This run uses the IHP SG13G2 PDK with a modified .lib file. The gates' delay, capacitance and power values were changed, so the results differ from those of the original IHP SG13G2. The other PDK files (.lef, .gds, wire RC) are unchanged.

File: src/rtl/mult_share_arbiter.sv
// Round-robin arbiter sharing one sequential multiplier between NREQ requesters.
// Optional watchdog on mult_done: define MULT_SHARE_ARBITER_TIMEOUT_EN.
module mult_share_arbiter #(
    parameter int DW      = 4,
    parameter int DW_2    = 8,
    parameter int NREQ    = 2,
    parameter int TIMEOUT = 64
) (
    input  logic                 clk,
    input  logic                 rst,
    input  logic [NREQ-1:0]      req,
    input  logic [NREQ*DW-1:0]   req_multiplier,
    input  logic [NREQ*DW-1:0]   req_multiplicand,
    output logic [NREQ-1:0]      gnt,
    output logic [NREQ-1:0]      rsp_valid,
    output logic                 rsp_sign,
    output logic [DW_2-1:0]      rsp_product,
    output logic                 rsp_err,
    output logic                 busy,
    output logic                 mult_start,
    output logic [DW-1:0]        mult_multiplier,
    output logic [DW-1:0]        mult_multiplicand,
    input  logic                 mult_done,
    input  logic                 mult_sign,
    input  logic [DW_2-1:0]      mult_product
);

    localparam int IW = (NREQ > 1) ? $clog2(NREQ) : 1;

    typedef enum logic [1:0] {IDLE, RUN, WAIT, RESP} state_t;

    state_t        state, state_n;
    logic [IW-1:0] rr_ptr;
    logic [IW-1:0] idx;
    logic [IW-1:0] sel;
    logic          found;
    logic          grant;
    logic          take_done;
    logic          take_tmo;

`ifdef MULT_SHARE_ARBITER_TIMEOUT_EN
    localparam int CW = $clog2(TIMEOUT + 1);
    logic [CW-1:0] tmo_cnt;
`else
    logic unused_timeout;
    assign unused_timeout = ^TIMEOUT;
`endif

    // First requester at or after rr_ptr, wrapping modulo NREQ.
    always_comb begin : rr_select
        int unsigned pos;
        found = 1'b0;
        sel   = '0;
        pos   = 0;
        for (int unsigned k = 0; k < int'(NREQ); k++) begin
            pos = (32'(rr_ptr) + k) % 32'(NREQ);
            if (!found && req[IW'(pos)]) begin
                found = 1'b1;
                sel   = IW'(pos);
            end
        end
    end

    always_comb begin
        state_n   = state;
        grant     = 1'b0;
        take_done = 1'b0;
        take_tmo  = 1'b0;
        case (state)
            IDLE: begin
                if (found) begin
                    grant   = 1'b1;
                    state_n = RUN;
                end
            end
            RUN:  state_n = WAIT;
            WAIT: begin
                if (mult_done) begin
                    take_done = 1'b1;
                    state_n   = RESP;
                end
`ifdef MULT_SHARE_ARBITER_TIMEOUT_EN
                else if (tmo_cnt == CW'(TIMEOUT - 1)) begin
                    take_tmo = 1'b1;
                    state_n  = RESP;
                end
`endif
            end
            RESP:    state_n = IDLE;
            default: state_n = IDLE;
        endcase
    end

    always_ff @(posedge clk) begin
        if (rst) state <= IDLE;
        else     state <= state_n;
    end

    always_ff @(posedge clk) begin
        if (rst) begin
            rr_ptr            <= '0;
            idx               <= '0;
            gnt               <= '0;
            mult_start        <= 1'b0;
            mult_multiplier   <= '0;
            mult_multiplicand <= '0;
            rsp_valid         <= '0;
            rsp_sign          <= 1'b0;
            rsp_product       <= '0;
            rsp_err           <= 1'b0;
            busy              <= 1'b0;
        end else begin
            busy       <= (state_n != IDLE);
            gnt        <= grant ? (NREQ'(1) << sel) : '0;
            mult_start <= grant;
            if (grant) begin
                idx               <= sel;
                mult_multiplier   <= req_multiplier[sel*DW +: DW];
                mult_multiplicand <= req_multiplicand[sel*DW +: DW];
            end
            rsp_valid <= (take_done || take_tmo) ? (NREQ'(1) << idx) : '0;
            if (take_done) begin
                rsp_sign    <= mult_sign;
                rsp_product <= mult_product;
                rsp_err     <= 1'b0;
            end
            if (take_tmo) begin
                rsp_sign    <= 1'b0;
                rsp_product <= '0;
                rsp_err     <= 1'b1;
            end
            // The winner just served drops to lowest priority.
            if (state == RESP)
                rr_ptr <= (idx == IW'(NREQ - 1)) ? '0 : idx + 1'b1;
        end
    end

`ifdef MULT_SHARE_ARBITER_TIMEOUT_EN
    always_ff @(posedge clk) begin
        if (rst)                tmo_cnt <= '0;
        else if (state == RUN)  tmo_cnt <= '0;
        else if (state == WAIT) tmo_cnt <= tmo_cnt + 1'b1;
    end
`endif

endmodule

File: config.mk
export PLATFORM = ihp-sg13g2
export DESIGN_NAME = mult_share_arbiter
export DESIGN_NICKNAME = d
export VERILOG_FILES = /design/src/rtl/mult_share_arbiter.sv
export SDC_FILE = /design/constraint.sdc
export NUM_CORES = 1
export LEC_CHECK = 0
export BUFFER_PORTS_ARGS = -buffer_cell sg13g2_buf_2
export CAP_MARGIN = 40
export CELL_PAD_IN_SITES_DETAIL_PLACEMENT = 1
export CELL_PAD_IN_SITES_GLOBAL_PLACEMENT = 2
export CORE_MARGIN = 20
export CORE_UTILIZATION = 32
export CTS_CLUSTER_SIZE = 7
export DETAILED_ROUTE_END_ITERATION = 10
export LIB_FILES = /design/modified/sg13g2_stdcell_typ_1p20V_25C.lib
export MAX_ROUTING_LAYER = Metal4
export PLACE_DENSITY_LB_ADDON = 0.1
export SLEW_MARGIN = 30
export SYNTH_ARGS = -nofsm -noshare
export SYNTH_HDL_FRONTEND = slang
export SYNTH_SLANG_ARGS = --single-unit
File: constraint.sdc
create_clock -name clk -period 1 [get_ports clk]
set_input_delay 0.05 -clock clk [delete_from_list [all_inputs] [get_ports clk]]
set_output_delay 0.05 -clock clk [all_outputs]
set_load 0.01 [all_outputs]
File: ihp-sg13g2_excerpts/config.mk
# Excerpt of ihp-sg13g2/config.mk
# A value set with ?= is a default, which the design's own settings replace.
export DONT_USE_CELLS += \
sg13g2_lgcp_1 \
sg13g2_sighold \
sg13g2_slgcp_1 \
sg13g2_dfrbp_2
export IO_PLACER_V ?= Metal2
export IO_PLACER_H ?= Metal3
export MIN_ROUTING_LAYER    ?= Metal2
export MAX_ROUTING_LAYER    ?= Metal5
File: ihp-sg13g2_excerpts/tech.lef
# Excerpt of ihp-sg13g2/lef/sg13g2_tech.lef
LAYER Metal1
  TYPE ROUTING ;
  DIRECTION HORIZONTAL ;
  PITCH 0.42 ;
  WIDTH 0.16 ;
END Metal1
LAYER Metal2
  TYPE ROUTING ;
  DIRECTION VERTICAL ;
  PITCH 0.48 ;
  WIDTH 0.20 ;
END Metal2
LAYER Metal3
  TYPE ROUTING ;
  DIRECTION HORIZONTAL ;
  PITCH 0.42 ;
  WIDTH 0.20 ;
END Metal3
LAYER Metal4
  TYPE ROUTING ;
  DIRECTION VERTICAL ;
  PITCH 0.48 ;
  WIDTH 0.20 ;
END Metal4
LAYER Metal5
  TYPE ROUTING ;
  DIRECTION HORIZONTAL ;
  PITCH 0.42 ;
  WIDTH 0.20 ;
END Metal5
# Excerpt of ihp-sg13g2/lef/sg13g2_stdcell.lef
SITE CoreSite
  CLASS CORE ;
  SIZE 0.48 BY 3.78 ;
END CoreSite
File: ihp-sg13g2_excerpts/setRC.tcl
# Excerpt of ihp-sg13g2/setRC.tcl
# kohm/um and pF/um, for estimates until the routed wires are extracted.
set_layer_rc -layer Metal2 -resistance 2.53519E-03 -capacitance 1.69121E-04
set_layer_rc -layer Metal3 -resistance 1.54329E-03 -capacitance 1.82832E-04
set_layer_rc -layer Metal4 -resistance 6.31424E-04 -capacitance 1.66454E-04
set_layer_rc -layer Metal5 -resistance 6.84051E-04 -capacitance 8.57431E-05
set_wire_rc -signal -resistance 2.07259E-03 -capacitance 1.73072E-04
set_wire_rc -clock -resistance 2.48603E-03 -capacitance 1.44812E-04
File: ihp-sg13g2_excerpts/modified/cells.lib
/* modified .lib: these are not the original PDK's values */
/* Excerpt of the modified library that the flow read. It holds, for a selection of cell families,
   the type with the most instances after synthesis (run 1). Some cells of the worst setup path
   after layout (run 1) are included. Delay tables are given for some arcs of that path, cut to the
   rows and columns near its slews and loads. Where several tables fit an arc's edges, the slowest
   sets its delay; tables that set no delay on this path are left out. The other tables are samples,
   cut to their first index points. Other cells, attributes and tables are omitted. */
/* /design/modified/sg13g2_stdcell_typ_1p20V_25C.lib (modified) */
library (sg13g2_stdcell_typ_1p20V_25C) {
  delay_model : table_lookup;
  capacitive_load_unit (1,pf);
  leakage_power_unit : "1pW";
  time_unit : "1ns";
  voltage_unit : "1V";
  nom_voltage : 1.2;
  power_lut_template (POWER_7x7ds1) {
    variable_1 : input_transition_time;
    variable_2 : total_output_net_capacitance;
  }
  lu_table_template (TIMING_DELAY_7x7ds1) {
    variable_1 : input_net_transition;
    variable_2 : total_output_net_capacitance;
  }
  power_lut_template (passive_POWER_7x1ds1) {
    variable_1 : input_transition_time;
  }
  cell (sg13g2_a221oi_1) {
    area : 14.5152;
    cell_leakage_power : 149.963;
    pin (Y) {
      direction : "output";
      function : "!((A1*A2)+(B1*B2)+C1)";
      timing () {
        related_pin : "B1";
        timing_sense : negative_unate;
        timing_type : combinational;
        when : "(A1 * !A2 * B2 * !C1)";
        cell_rise (TIMING_DELAY_7x7ds1) {
          index_1 ("0.0186, 0.0966, 0.174");
          index_2 ("0.001, 0.0234, 0.039");
          values ( \
            "0.145062, 0.450273, 0.659356", \
            "0.1856, 0.495444, 0.705435", \
            "0.215211, 0.534914, 0.745432" \
          );
        }
        cell_fall (TIMING_DELAY_7x7ds1) {
          index_1 ("0.174, 0.3294");
          index_2 ("0.001, 0.0234");
          values ( \
            "0.147911, 0.334734", \
            "0.190412, 0.425184" \
          );
        }
      }
      internal_power () {
        related_pin : "C1";
        rise_power (POWER_7x7ds1) {
          index_1 ("0.0186, 0.0966");
          index_2 ("0.001, 0.0234, 0.039");
          values ( \
            "0.00675344, 0.00731968, 0.00732157", \
            "0.0064938, 0.00688661, 0.00694928" \
          );
        }
      }
    }
    pin (A1) {
      direction : "input";
      capacitance : 0.00255123;
    }
    pin (A2) {
      direction : "input";
      capacitance : 0.00258212;
    }
    pin (B1) {
      direction : "input";
      capacitance : 0.0025151;
    }
    pin (B2) {
      direction : "input";
      capacitance : 0.00259771;
    }
    pin (C1) {
      direction : "input";
      capacitance : 0.00245607;
    }
  }
  cell (sg13g2_and2_1) {
    area : 9.072;
    cell_leakage_power : 154.123;
    pin (X) {
      direction : "output";
      function : "(A*B)";
      timing () {
        related_pin : "A";
        timing_sense : positive_unate;
        timing_type : combinational;
        cell_rise (TIMING_DELAY_7x7ds1) {
          index_1 ("0.0186, 0.0966");
          index_2 ("0.001, 0.0234, 0.039");
          values ( \
            "0.107402, 0.218833, 0.289632", \
            "0.159549, 0.272557, 0.343233" \
          );
        }
      }
    }
    pin (A) {
      direction : "input";
      capacitance : 0.00264426;
    }
    pin (B) {
      direction : "input";
      capacitance : 0.00263756;
    }
  }
  cell (sg13g2_buf_1) {
    area : 7.2576;
    cell_leakage_power : 105.904;
    pin (X) {
      direction : "output";
      function : "A";
    }
    pin (A) {
      direction : "input";
      capacitance : 0.00217285;
    }
  }
  cell (sg13g2_buf_4) {
    area : 14.5152;
    pin (X) {
      direction : "output";
      function : "A";
      timing () {
        related_pin : "A";
        timing_sense : positive_unate;
        timing_type : combinational;
        cell_fall (TIMING_DELAY_7x7ds1) {
          index_1 ("0.0186, 0.0966, 0.174");
          index_2 ("0.001, 0.0936, 0.156");
          values ( \
            "0.0605713, 0.122847, 0.157197", \
            "0.0968497, 0.160103, 0.194606", \
            "0.120789, 0.186066, 0.220538" \
          );
        }
      }
    }
    pin (A) {
      direction : "input";
      capacitance : 0.00355406;
    }
  }
  cell (sg13g2_buf_8) {
    area : 23.5872;
    pin (X) {
      direction : "output";
      function : "A";
      timing () {
        related_pin : "A";
        timing_sense : positive_unate;
        timing_type : combinational;
        cell_fall (TIMING_DELAY_7x7ds1) {
          index_1 ("0.0186, 0.0966");
          index_2 ("0.001, 0.1872");
          values ( \
            "0.0611496, 0.124726", \
            "0.0971921, 0.161942" \
          );
        }
      }
    }
    pin (A) {
      direction : "input";
      capacitance : 0.00822315;
    }
  }
  cell (sg13g2_dfrbpq_1) {
    area : 48.9888;
    cell_leakage_power : 515.621;
    pin (Q) {
      direction : "output";
      function : "IQ";
    }
    pin (CLK) {
      direction : "input";
      capacitance : 0.00224344;
      internal_power () {
        rise_power (passive_POWER_7x1ds1) {
          index_1 ("0.0186, 0.0966, 0.174");
          values ( \
            "0.0178958, 0.01727, 0.0173128" \
          );
        }
      }
    }
    pin (D) {
      direction : "input";
      capacitance : 0.00114989;
    }
    pin (RESET_B) {
      direction : "input";
      capacitance : 0.00412019;
    }
    ff (IQ,IQN) {
      clear : "RESET_B'";
      clocked_on : "CLK";
      next_state : "D";
    }
  }
  cell (sg13g2_dfrbpq_2) {
    area : 50.8032;
    pin (Q) {
      direction : "output";
      function : "IQ";
      timing () {
        related_pin : "CLK";
        timing_sense : non_unate;
        timing_type : rising_edge;
        cell_fall (TIMING_DELAY_7x7ds1) {
          index_1 ("0.0186, 0.0966");
          index_2 ("0.001, 0.0468");
          values ( \
            "0.165128, 0.226877", \
            "0.202329, 0.264007" \
          );
        }
      }
    }
    pin (CLK) {
      direction : "input";
      capacitance : 0.00225104;
    }
    pin (D) {
      direction : "input";
      capacitance : 0.00115286;
    }
    pin (RESET_B) {
      direction : "input";
      capacitance : 0.00415588;
    }
    ff (IQ,IQN) {
      clear : "RESET_B'";
      clocked_on : "CLK";
      next_state : "D";
    }
  }
  cell (sg13g2_inv_1) {
    area : 5.4432;
    cell_leakage_power : 50.4026;
    pin (Y) {
      direction : "output";
      function : "!(A)";
      timing () {
        related_pin : "A";
        timing_sense : negative_unate;
        timing_type : combinational;
        cell_rise (TIMING_DELAY_7x7ds1) {
          index_1 ("0.0186, 0.0966");
          index_2 ("0.001, 0.0234");
          values ( \
            "0.0370165, 0.152814", \
            "0.0717001, 0.229282" \
          );
        }
      }
    }
    pin (A) {
      direction : "input";
      capacitance : 0.00212191;
    }
  }
  cell (sg13g2_mux2_1) {
    area : 18.144;
    cell_leakage_power : 253.729;
    pin (X) {
      direction : "output";
      function : "(!S*A0)+(S*A1)";
      timing () {
        related_pin : "A0";
        timing_sense : positive_unate;
        timing_type : combinational;
        cell_rise (TIMING_DELAY_7x7ds1) {
          index_1 ("0.0186, 0.0966");
          index_2 ("0.001, 0.0234, 0.039");
          values ( \
            "0.0832059, 0.157582, 0.204333", \
            "0.120608, 0.195335, 0.242187" \
          );
        }
      }
      internal_power () {
        related_pin : "S";
        rise_power (POWER_7x7ds1) {
          index_1 ("0.0186, 0.0966, 0.174");
          index_2 ("0.001, 0.0234");
          values ( \
            "0.0116183, 0.0121054", \
            "0.0115014, 0.0119638", \
            "0.0114614, 0.0118333" \
          );
        }
      }
    }
    pin (A0) {
      direction : "input";
      capacitance : 0.00214102;
    }
    pin (A1) {
      direction : "input";
      capacitance : 0.00222115;
    }
    pin (S) {
      direction : "input";
      capacitance : 0.00388874;
    }
  }
  cell (sg13g2_nand2b_1) {
    area : 9.072;
    cell_leakage_power : 159.486;
    pin (Y) {
      direction : "output";
      function : "!(!A_N*B)";
    }
    pin (A_N) {
      direction : "input";
      capacitance : 0.00210765;
    }
    pin (B) {
      direction : "input";
      capacitance : 0.00284385;
    }
  }
  cell (sg13g2_nand2b_2) {
    area : 14.5152;
    pin (Y) {
      direction : "output";
      function : "!(!A_N*B)";
      timing () {
        related_pin : "A_N";
        timing_sense : positive_unate;
        timing_type : combinational;
        cell_fall (TIMING_DELAY_7x7ds1) {
          index_1 ("0.0186, 0.0966, 0.174");
          index_2 ("0.001, 0.0468");
          values ( \
            "0.0884243, 0.197645", \
            "0.128506, 0.237963", \
            "0.155966, 0.266769" \
          );
        }
      }
    }
    pin (A_N) {
      direction : "input";
      capacitance : 0.0020677;
    }
    pin (B) {
      direction : "input";
      capacitance : 0.00527872;
    }
  }
  cell (sg13g2_nor2b_1) {
    area : 9.072;
    cell_leakage_power : 109.417;
    pin (Y) {
      direction : "output";
      function : "!(A+!B_N)";
      timing () {
        related_pin : "A";
        timing_sense : negative_unate;
        timing_type : combinational;
        cell_rise (TIMING_DELAY_7x7ds1) {
          index_1 ("0.0186, 0.0966, 0.174");
          index_2 ("0.001, 0.0234, 0.039");
          values ( \
            "0.0551023, 0.262217, 0.402879", \
            "0.0908764, 0.317242, 0.458083", \
            "0.110161, 0.369411, 0.512474" \
          );
        }
      }
    }
    pin (A) {
      direction : "input";
      capacitance : 0.00225108;
    }
    pin (B_N) {
      direction : "input";
      capacitance : 0.00174477;
    }
  }
  cell (sg13g2_o21ai_1) {
    area : 9.072;
    cell_leakage_power : 82.316;
    pin (Y) {
      direction : "output";
      function : "!((A1+A2)*B1)";
      timing () {
        related_pin : "A1";
        timing_sense : negative_unate;
        timing_type : combinational;
        cell_rise (TIMING_DELAY_7x7ds1) {
          index_1 ("0.0186, 0.0966, 0.174");
          index_2 ("0.001, 0.0234, 0.039");
          values ( \
            "0.0668415, 0.223627, 0.330984", \
            "0.0953483, 0.256032, 0.363672", \
            "0.113884, 0.283765, 0.391799" \
          );
        }
      }
    }
    pin (A1) {
      direction : "input";
      capacitance : 0.00266352;
    }
    pin (A2) {
      direction : "input";
      capacitance : 0.00263907;
    }
    pin (B1) {
      direction : "input";
      capacitance : 0.00253561;
    }
  }
  cell (sg13g2_or2_1) {
    area : 9.072;
    cell_leakage_power : 83.8734;
    pin (X) {
      direction : "output";
      function : "(A+B)";
      timing () {
        related_pin : "A";
        timing_sense : positive_unate;
        timing_type : combinational;
        cell_rise (TIMING_DELAY_7x7ds1) {
          index_1 ("0.0186, 0.0966, 0.174");
          index_2 ("0.001, 0.0234, 0.039");
          values ( \
            "0.0569304, 0.123564, 0.167432", \
            "0.0944657, 0.161628, 0.205549", \
            "0.118672, 0.186713, 0.230592" \
          );
        }
      }
    }
    pin (A) {
      direction : "input";
      capacitance : 0.00214781;
    }
    pin (B) {
      direction : "input";
      capacitance : 0.00199849;
    }
  }
  cell (sg13g2_tiehi) {
    area : 7.2576;
    cell_leakage_power : 51.0982;
    pin (L_HI) {
      direction : "output";
      function : "1";
    }
  }
  cell (sg13g2_xnor2_1) {
    area : 14.5152;
    cell_leakage_power : 169.447;
    pin (Y) {
      direction : "output";
      function : "!(A^B)";
      timing () {
        related_pin : "A";
        timing_sense : non_unate;
        timing_type : combinational;
        cell_rise (TIMING_DELAY_7x7ds1) {
          index_1 ("0.0186, 0.0966");
          index_2 ("0.001, 0.0234");
          values ( \
            "0.0924734, 0.316906", \
            "0.139294, 0.371591" \
          );
        }
      }
    }
    pin (A) {
      direction : "input";
      capacitance : 0.0053407;
    }
    pin (B) {
      direction : "input";
      capacitance : 0.00483389;
    }
  }
}
(results with the modified .lib)
---- The excerpt's cells in the synthesized netlist (run 1) ----
cells by type
  cell              number  total area (um^2)
  dfrbpq_1          27      1,322.7
  a221oi_1          16      232.2
  and2_1            10      90.7
  mux2_1            9       163.3
  nor2b_1           9       81.6
  o21ai_1           9       81.6
  inv_1             9       49.0
  buf_1             4       29.0
  buf_4             2       29.0
  nand2b_1          2       18.1
  nand2b_2          1       14.5
  xnor2_1           1       14.5
  or2_1             1       9.1
  tiehi             1       7.3
  other types (13)  24      275.8
  total             125     2,418.6

---- Worst setup path after layout (run 1), arc by arc ----
Extracted parasitics: loads include the wires, and delays are computed at the effective capacitance, not at the whole load.
launch
  path type ............................... register to register
  launch clock arrival .................... 0.1842 ns
arc by arc
  cell      arc       edge in and out  wire delay to the input (ns)  input slew (ns)  fanout  output load (pF)  arc delay (ns)
  dfrbpq_2  CLK to Q  rise to fall     0.0000                        0.0433           2       0.0075            0.1856
  nand2b_2  A_N to Y  fall to fall     0.0001                        0.0256           2       0.0157            0.1269
  buf_8     A to X    fall to fall     0.0002                        0.0694           2       0.0096            0.0876
  buf_4     A to X    fall to fall     0.0001                        0.0204           5       0.0209            0.0747
  a221oi_1  B1 to Y   fall to rise     0.0004                        0.0290           1       0.0059            0.2176
  a221oi_1  B1 to Y   rise to fall     0.0001                        0.2131           1       0.0015            0.1630
end of the path
  arrival time ............................ 1.0403 ns
  required time ........................... 1.0403 ns
  path slack .............................. 0.0000 ns

(results with the modified .lib)
==> impl_metrics.tcl, run 1 <==
set metrics [dict create \
    fin_setup_tns_ns -0.00005163 \
    power.density_nw_per_um2 1129 \
    worst_slew_pin_slew_ns 0.2452 \
    antenna_left 0 \
    htreeDepth 2 \
    required_ns 1.04 \
    hold_violations 0 \
    syn_inst 125 \
    n_antenna_cell 0 \
    layout_common_cells "57 x buf_2, 27 x tiehi, 24 x dfrbpq_1, 16 x a221oi_1, 14 x buf_1" \
    top_layer_used "Metal4" \
    slew_viol_final 0 \
    clock-sinks 27 \
    fp.dieW_microns 126.9 \
    area_growth_syn_to_layout_pct 34.96 \
    post-route-util_pct 45.43 \
    grt_usage_pct 6.778 \
    drt-metal2-wl_microns 3123 \
    post_drt_wl_per_cell_microns 24.81 \
    violations "negative setup slack" \
    register_area_sq_um 1328 \
    dieArea_sq_um 16110 \
    drv_fanout 0 \
    rows 22 \
    fmax_ghz 0.9999 \
    io_pins 54 \
    netlist_top_cells_area "dfrbpq_1 55%, a221oi_1 9.6%, mux2_1 6.8%" \
    crit_path_top_delay_cell "a221oi_1" \
    fillers 508 \
    final_nets 253 \
    yosysTopAreaCell "dfrbpq_1" \
    drc 0 \
    dp_hpwl_microns 4509 \
    wl_microns 5508 \
    drive_gt1_share_pct 34.23 \
    cts.reportedPaths.clkPinSlew_ns 0.04 \
    grt_pass1_wl_microns 8366 \
    antenna_found_initial 0 \
    dr_wl_metal4_microns 82 \
    final.min_clock_period_ns 1.000 \
    grt_max_degree 9 \
    yosysSeqAreaShare_pct 54.69 \
    finalInstanceArea_sq_um 3264 \
    gp_congestion 0.6497 \
    cts_tree "done" \
    ys_ff_latch 27 \
    viasPerCell 5.036 \
    ff2ff_path_depth 5 \
    cts_inserted_buffers 5 \
    dpl_cell_area_sq_um 3103 \
    synth.distinct_cells 27 \
    cp_common_cell "a221oi_1" \
    grt_overflow_total 0 \
    arrival_ns 1.04 \
    fin_skew_ns 0.004102 \
    max_stage_delay_ns 0.22 \
    setup_viol_count_final 1 \
    hold_path_class "in2reg" \
    maxCapViolCount 0 \
    nWellTaps 0 \
    status "finished, violations left" \
    start_kind "register" \
    p_leak_nw 216.5 \
    timing.critical_path.cells "nand2b_2 > buf_8 > buf_4 > a221oi_1 > a221oi_1" \
    critPathKind "reg2reg" \
    multi_input_comb_area_sq_um 865.5 \
    first_pass_iters 4 \
    fin_crit_sh_pct 100.0 \
    fin_ws_ns -0.00005163 \
    final_common_cell "buf_2" \
    timing.slew.headroom_pct 90.22 \
    ys_warn_count 1 \
    synth_area_per_cell_sq_um 19.35 \
    initial_core_util_pct 33.66 \
    drt_iter0_drc 42 \
    buffer_ports.inserted 52 \
    core_area_sq_um 7185 \
    vias 1118 \
    rsz0062_at_grt "yes" \
    die_h_microns 126.9 \
    clock_latency_ns 0.19 \
    worstSetupEndpointType "register" \
    cts_buffer_depth 2 \
    metal3_length_microns 2302 \
    vdd_drop_max_v 0.01220 \
    yosys.area.top_type_share_pct 54.69 \
    crit_fanout 5 \
    worstHoldPathCells 2 \
    dpl_worst_slack_ns -0.03792 \
    cts_root_buffer "buf_4" \
    grt_pass1_vias 1245 \
    synth_area_sq_um 2419 \
]
==> synth_stat cells <==
master,n
nor2b_1,9
mux2_1,9
nand2b_2,1
nand3b_1,1
nor2_2,2
a221oi_1,16
and2_1,10
xnor2_1,1
nor2_1,3
o21ai_1,9
inv_1,9
nand3_1,1
dfrbpq_1,27
inv_8,2
nand2b_1,2
buf_1,4
buf_2,3
buf_4,2
tielo,1
a21oi_1,3
buf_16,1
nor4_1,1
tiehi,1
or2_1,1
nor2b_2,1
nand2_1,1
nor3_1,4
==> repair_timing <==
action / CTS / global route
hold buffers: 0 / 0
pin swaps: 5 / 5
setup endpoints to repair: 5 / 16
cloned: 0 / 0
gates resized for setup: 2 / 4
setup buffers: 5 / 1
==> worst max-delay path, delay by kind of cell, from the launching register on <==
family                 cells  cell delay (ns)
AOI/OAI and AO/OA          2             0.38
DFF                        1             0.19
buffers and inverters      2             0.16
and+or+nand+nor            1             0.13
==> registers in the layout (all words and copies together) (netlist names) <==
register,flops
state,2
idx,1
mult_multiplicand,4
rsp_product,8
gnt,2
mult_multiplier,4
mult_start,1
rsp_sign,1
busy,1
rr_ptr,1
rsp_valid,2
==> power breakdown <==
part	internal [mW]	switching, mW
clock	0.267	0.212
combinational	0.351	0.210
sequential	2.61	0.0356
total	3.23	0.458
==> cell type report <==
class / instances / area share (%)
Inverter: 11 / 2.613
Clock buffer: 6 / 2.501
Sequential cell: 27 / 40.69
Tie cell: 28 / 6.226
Multi-Input combinational cell: 75 / 26.51
Timing Repair Buffer: 75 / 21.46
==> cells by family after synthesis <==
kind of cell           Yosys count  share of synthesized area [%]
AND/OR/NAND/NOR                 37                          14.33
AO/OA/AOI/OAI                   28                          14.10
flip-flops                      27                          54.69
buffers and inverters           21                          8.927
multiplexers                     9                          6.752
other                            2                         0.6002
XOR/XNOR                         1                         0.6002
==> final timing paths <==
check	from	slack (ns)	end
max reg2reg	rr_ptr	-0.00005	mult_multiplier[1]
max	rr_ptr	-0.00005	mult_multiplier[1]
min reg2reg	idx	0.33	rsp_valid[0]
min	rst	0.06	mult_multiplicand[1]
==> per-layer routing <==
| layer | vias to the layer above | global-route usage, % |
|---|---|---|
| Metal1 | 623 | - |
| Metal3 | 13 | 7.159 |
| Metal2 | 482 | 13.05 |
| Metal5 | - | - |
| Metal4 | 0 | 0 |
==> through the flow <==
| step | cells | total power, mW | hold WS [ns] |
|---|---|---|---|
| 2_1_floorplan | 151 | 2.991 | 0.1914 |
| 3_5_place_dp | 210 | 3.201 | 0.2630 |
| 5_1_grt | 222 | 3.795 | 0.05985 |
| 4_1_cts | 221 | 3.696 | 0.05698 |
| 3_3_place_gp | 210 | 3.189 | 0.2517 |
| 6_report | 222 | 3.685 | 0.06422 |
(Power assumes the default switching activity.)
==> run 2, diff against run 1 <==
CORE_UTILIZATION = 33   (was 32)
CTS_BUF_LIST = sg13g2_buf_2 sg13g2_buf_4 sg13g2_buf_8   (was not set)
PLACE_DENSITY = 0.82   (was not set)
PLACE_DENSITY_LB_ADDON = not set   (was 0.1)
SKIP_CTS_REPAIR_TIMING = 1   (was not set)
(results with the modified .lib)
==> run 2 against run 1 <==
- the run still ends with negative setup slack unresolved
- cell count decreased by 1.4%
- sequential power about the same
- core utilization increased by 2.3 points
- critical endpoint is now mult_multiplier[3]
- clock skew increased by 0.0024 ns
==> impl_metrics.tcl, run 2 (same netlist as run 1, synthesis figures left out) <==
set metrics [dict create \
    status "finished, violations left" \
    violations "negative setup slack" \
    cts_tree "done" \
    cts.reportedPaths.clkPinSlew_ns 0.05 \
    total_power_mw 3.669 \
    viasPerCell 5.050 \
    n_antenna_cell 0 \
    wl_microns 5640 \
    fin_ws_ns -0.01794 \
    arrival_ns 1.05 \
    final_common_cell "buf_2" \
    antenna_left 0 \
    biggestRegsByFlops "rsp_product (8), mult_multiplicand (4), mult_multiplier (4)" \
    first_pass_iters 4 \
    rsz0062_at_grt "yes" \
    multi_input_comb_area_sq_um 869.1 \
    drt_iter0_drc 49 \
    top_layer_used "Metal4" \
    slew_viol_final 0 \
    top_register "rsp_product" \
    drc 0 \
    die_h_microns 125.6 \
    required_ns 1.03 \
    finalInstanceArea_sq_um 3239 \
    antenna_found_initial 0 \
    start_kind "register" \
    dp_cells 211 \
    io_pins 54 \
    clock-sinks 27 \
    grt_overflow_total 0 \
    post-route-util_pct 47.75 \
    hold_violations 0 \
    worstSetupEndpointType "register" \
    cts_buffer_depth 2 \
    vias 1106 \
    buffer_ports.inserted 52 \
    hold_ws_ns 0.05807 \
    fin_crit_sh_pct 101.8 \
    grt_usage_pct 6.914 \
    register_area_sq_um 1328 \
    nWellTaps 0 \
    grt_max_degree 9 \
    largest_reg_flops 8 \
    gp_congestion 0.6446 \
    cts_root_buffer "buf_4" \
    timing.slew.headroom_pct 91.09 \
    post_drt_wl_per_cell_microns 25.75 \
    metal3_length_microns 2118 \
    critPathKind "reg2reg" \
    p_leak_nw 198.6 \
    drt-metal2-wl_microns 3424 \
    grt_pass1_vias 1246 \
    crit_fanout 6 \
    dieArea_sq_um 15780 \
    cts_inserted_buffers 5 \
    dp_hpwl_microns 4681 \
    fin_cells 219 \
    drv_fanout 0 \
    final.min_clock_period_ns 1.018 \
    power.density_nw_per_um2 1133 \
    dpl_worst_slack_ns -0.03413 \
    fmax_ghz 0.9824 \
    grt_pass1_wl_microns 8510 \
    worst_slew_pin_slew_ns 0.2234 \
    area_growth_syn_to_layout_pct 33.91 \
    fp.dieW_microns 125.6 \
    final_nets 250 \
    setup_viol_count_final 1 \
    clock_latency_ns 0.19 \
    htreeDepth 2 \
    core_area_sq_um 6782 \
    fin_setup_tns_ns -0.01794 \
    drive_gt1_share_pct 34.70 \
    maxCapViolCount 0 \
    initial_core_util_pct 35.66 \
    vdd_drop_max_v 0.005786 \
    fin_skew_ns 0.006543 \
    layout_common_cells "57 x buf_2, 27 x tiehi, 24 x dfrbpq_1, 16 x a221oi_1, 12 x buf_1" \
    rows 21 \
    dpl_cell_area_sq_um 3103 \
    hold_path_class "in2reg" \
    fillers 470 \
    dr_wl_metal4_microns 97 \
]
-- run 2: worst paths after layout --
path         depth (start not counted)  slack [ns]            endpoint    from
min                                  2        0.06      rsp_product[5]     rst
max                                  4       -0.02  mult_multiplier[3]  rr_ptr
min reg2reg                          1        0.29        rsp_valid[0]     idx
max reg2reg                          4       -0.02  mult_multiplier[3]  rr_ptr
-- run 2: cell type report --
class / instances / share of cell area, %
tie: 28 / 6.275
sequential: 27 / 41.01
clock buffer: 6 / 2.521
inverter: 11 / 2.633
multi-input combinational: 75 / 26.83
timing repair buffer: 72 / 20.73
-- run 2: power by group --
group	total, mW	switching, mW	internal (mW)
sequential	2.65	0.0390	2.61
combinational	0.548	0.206	0.341
clock	0.474	0.207	0.267
total	3.67	0.452	3.22
-- run 2: worst max-delay path, cell delays in order, from the launching register on --
cell      delay, ns
dfrbpq_2       0.19
nand2b_2       0.15
buf_8          0.10
a221oi_1       0.24
a221oi_1       0.19
-- run 2: metal layers --
layer / vias to the layer above / global-route usage, %
Metal1: 619 / -
Metal2: 470 / 13.91
Metal3: 17 / 6.847
Metal4: 0 / 0
Metal5: - / -
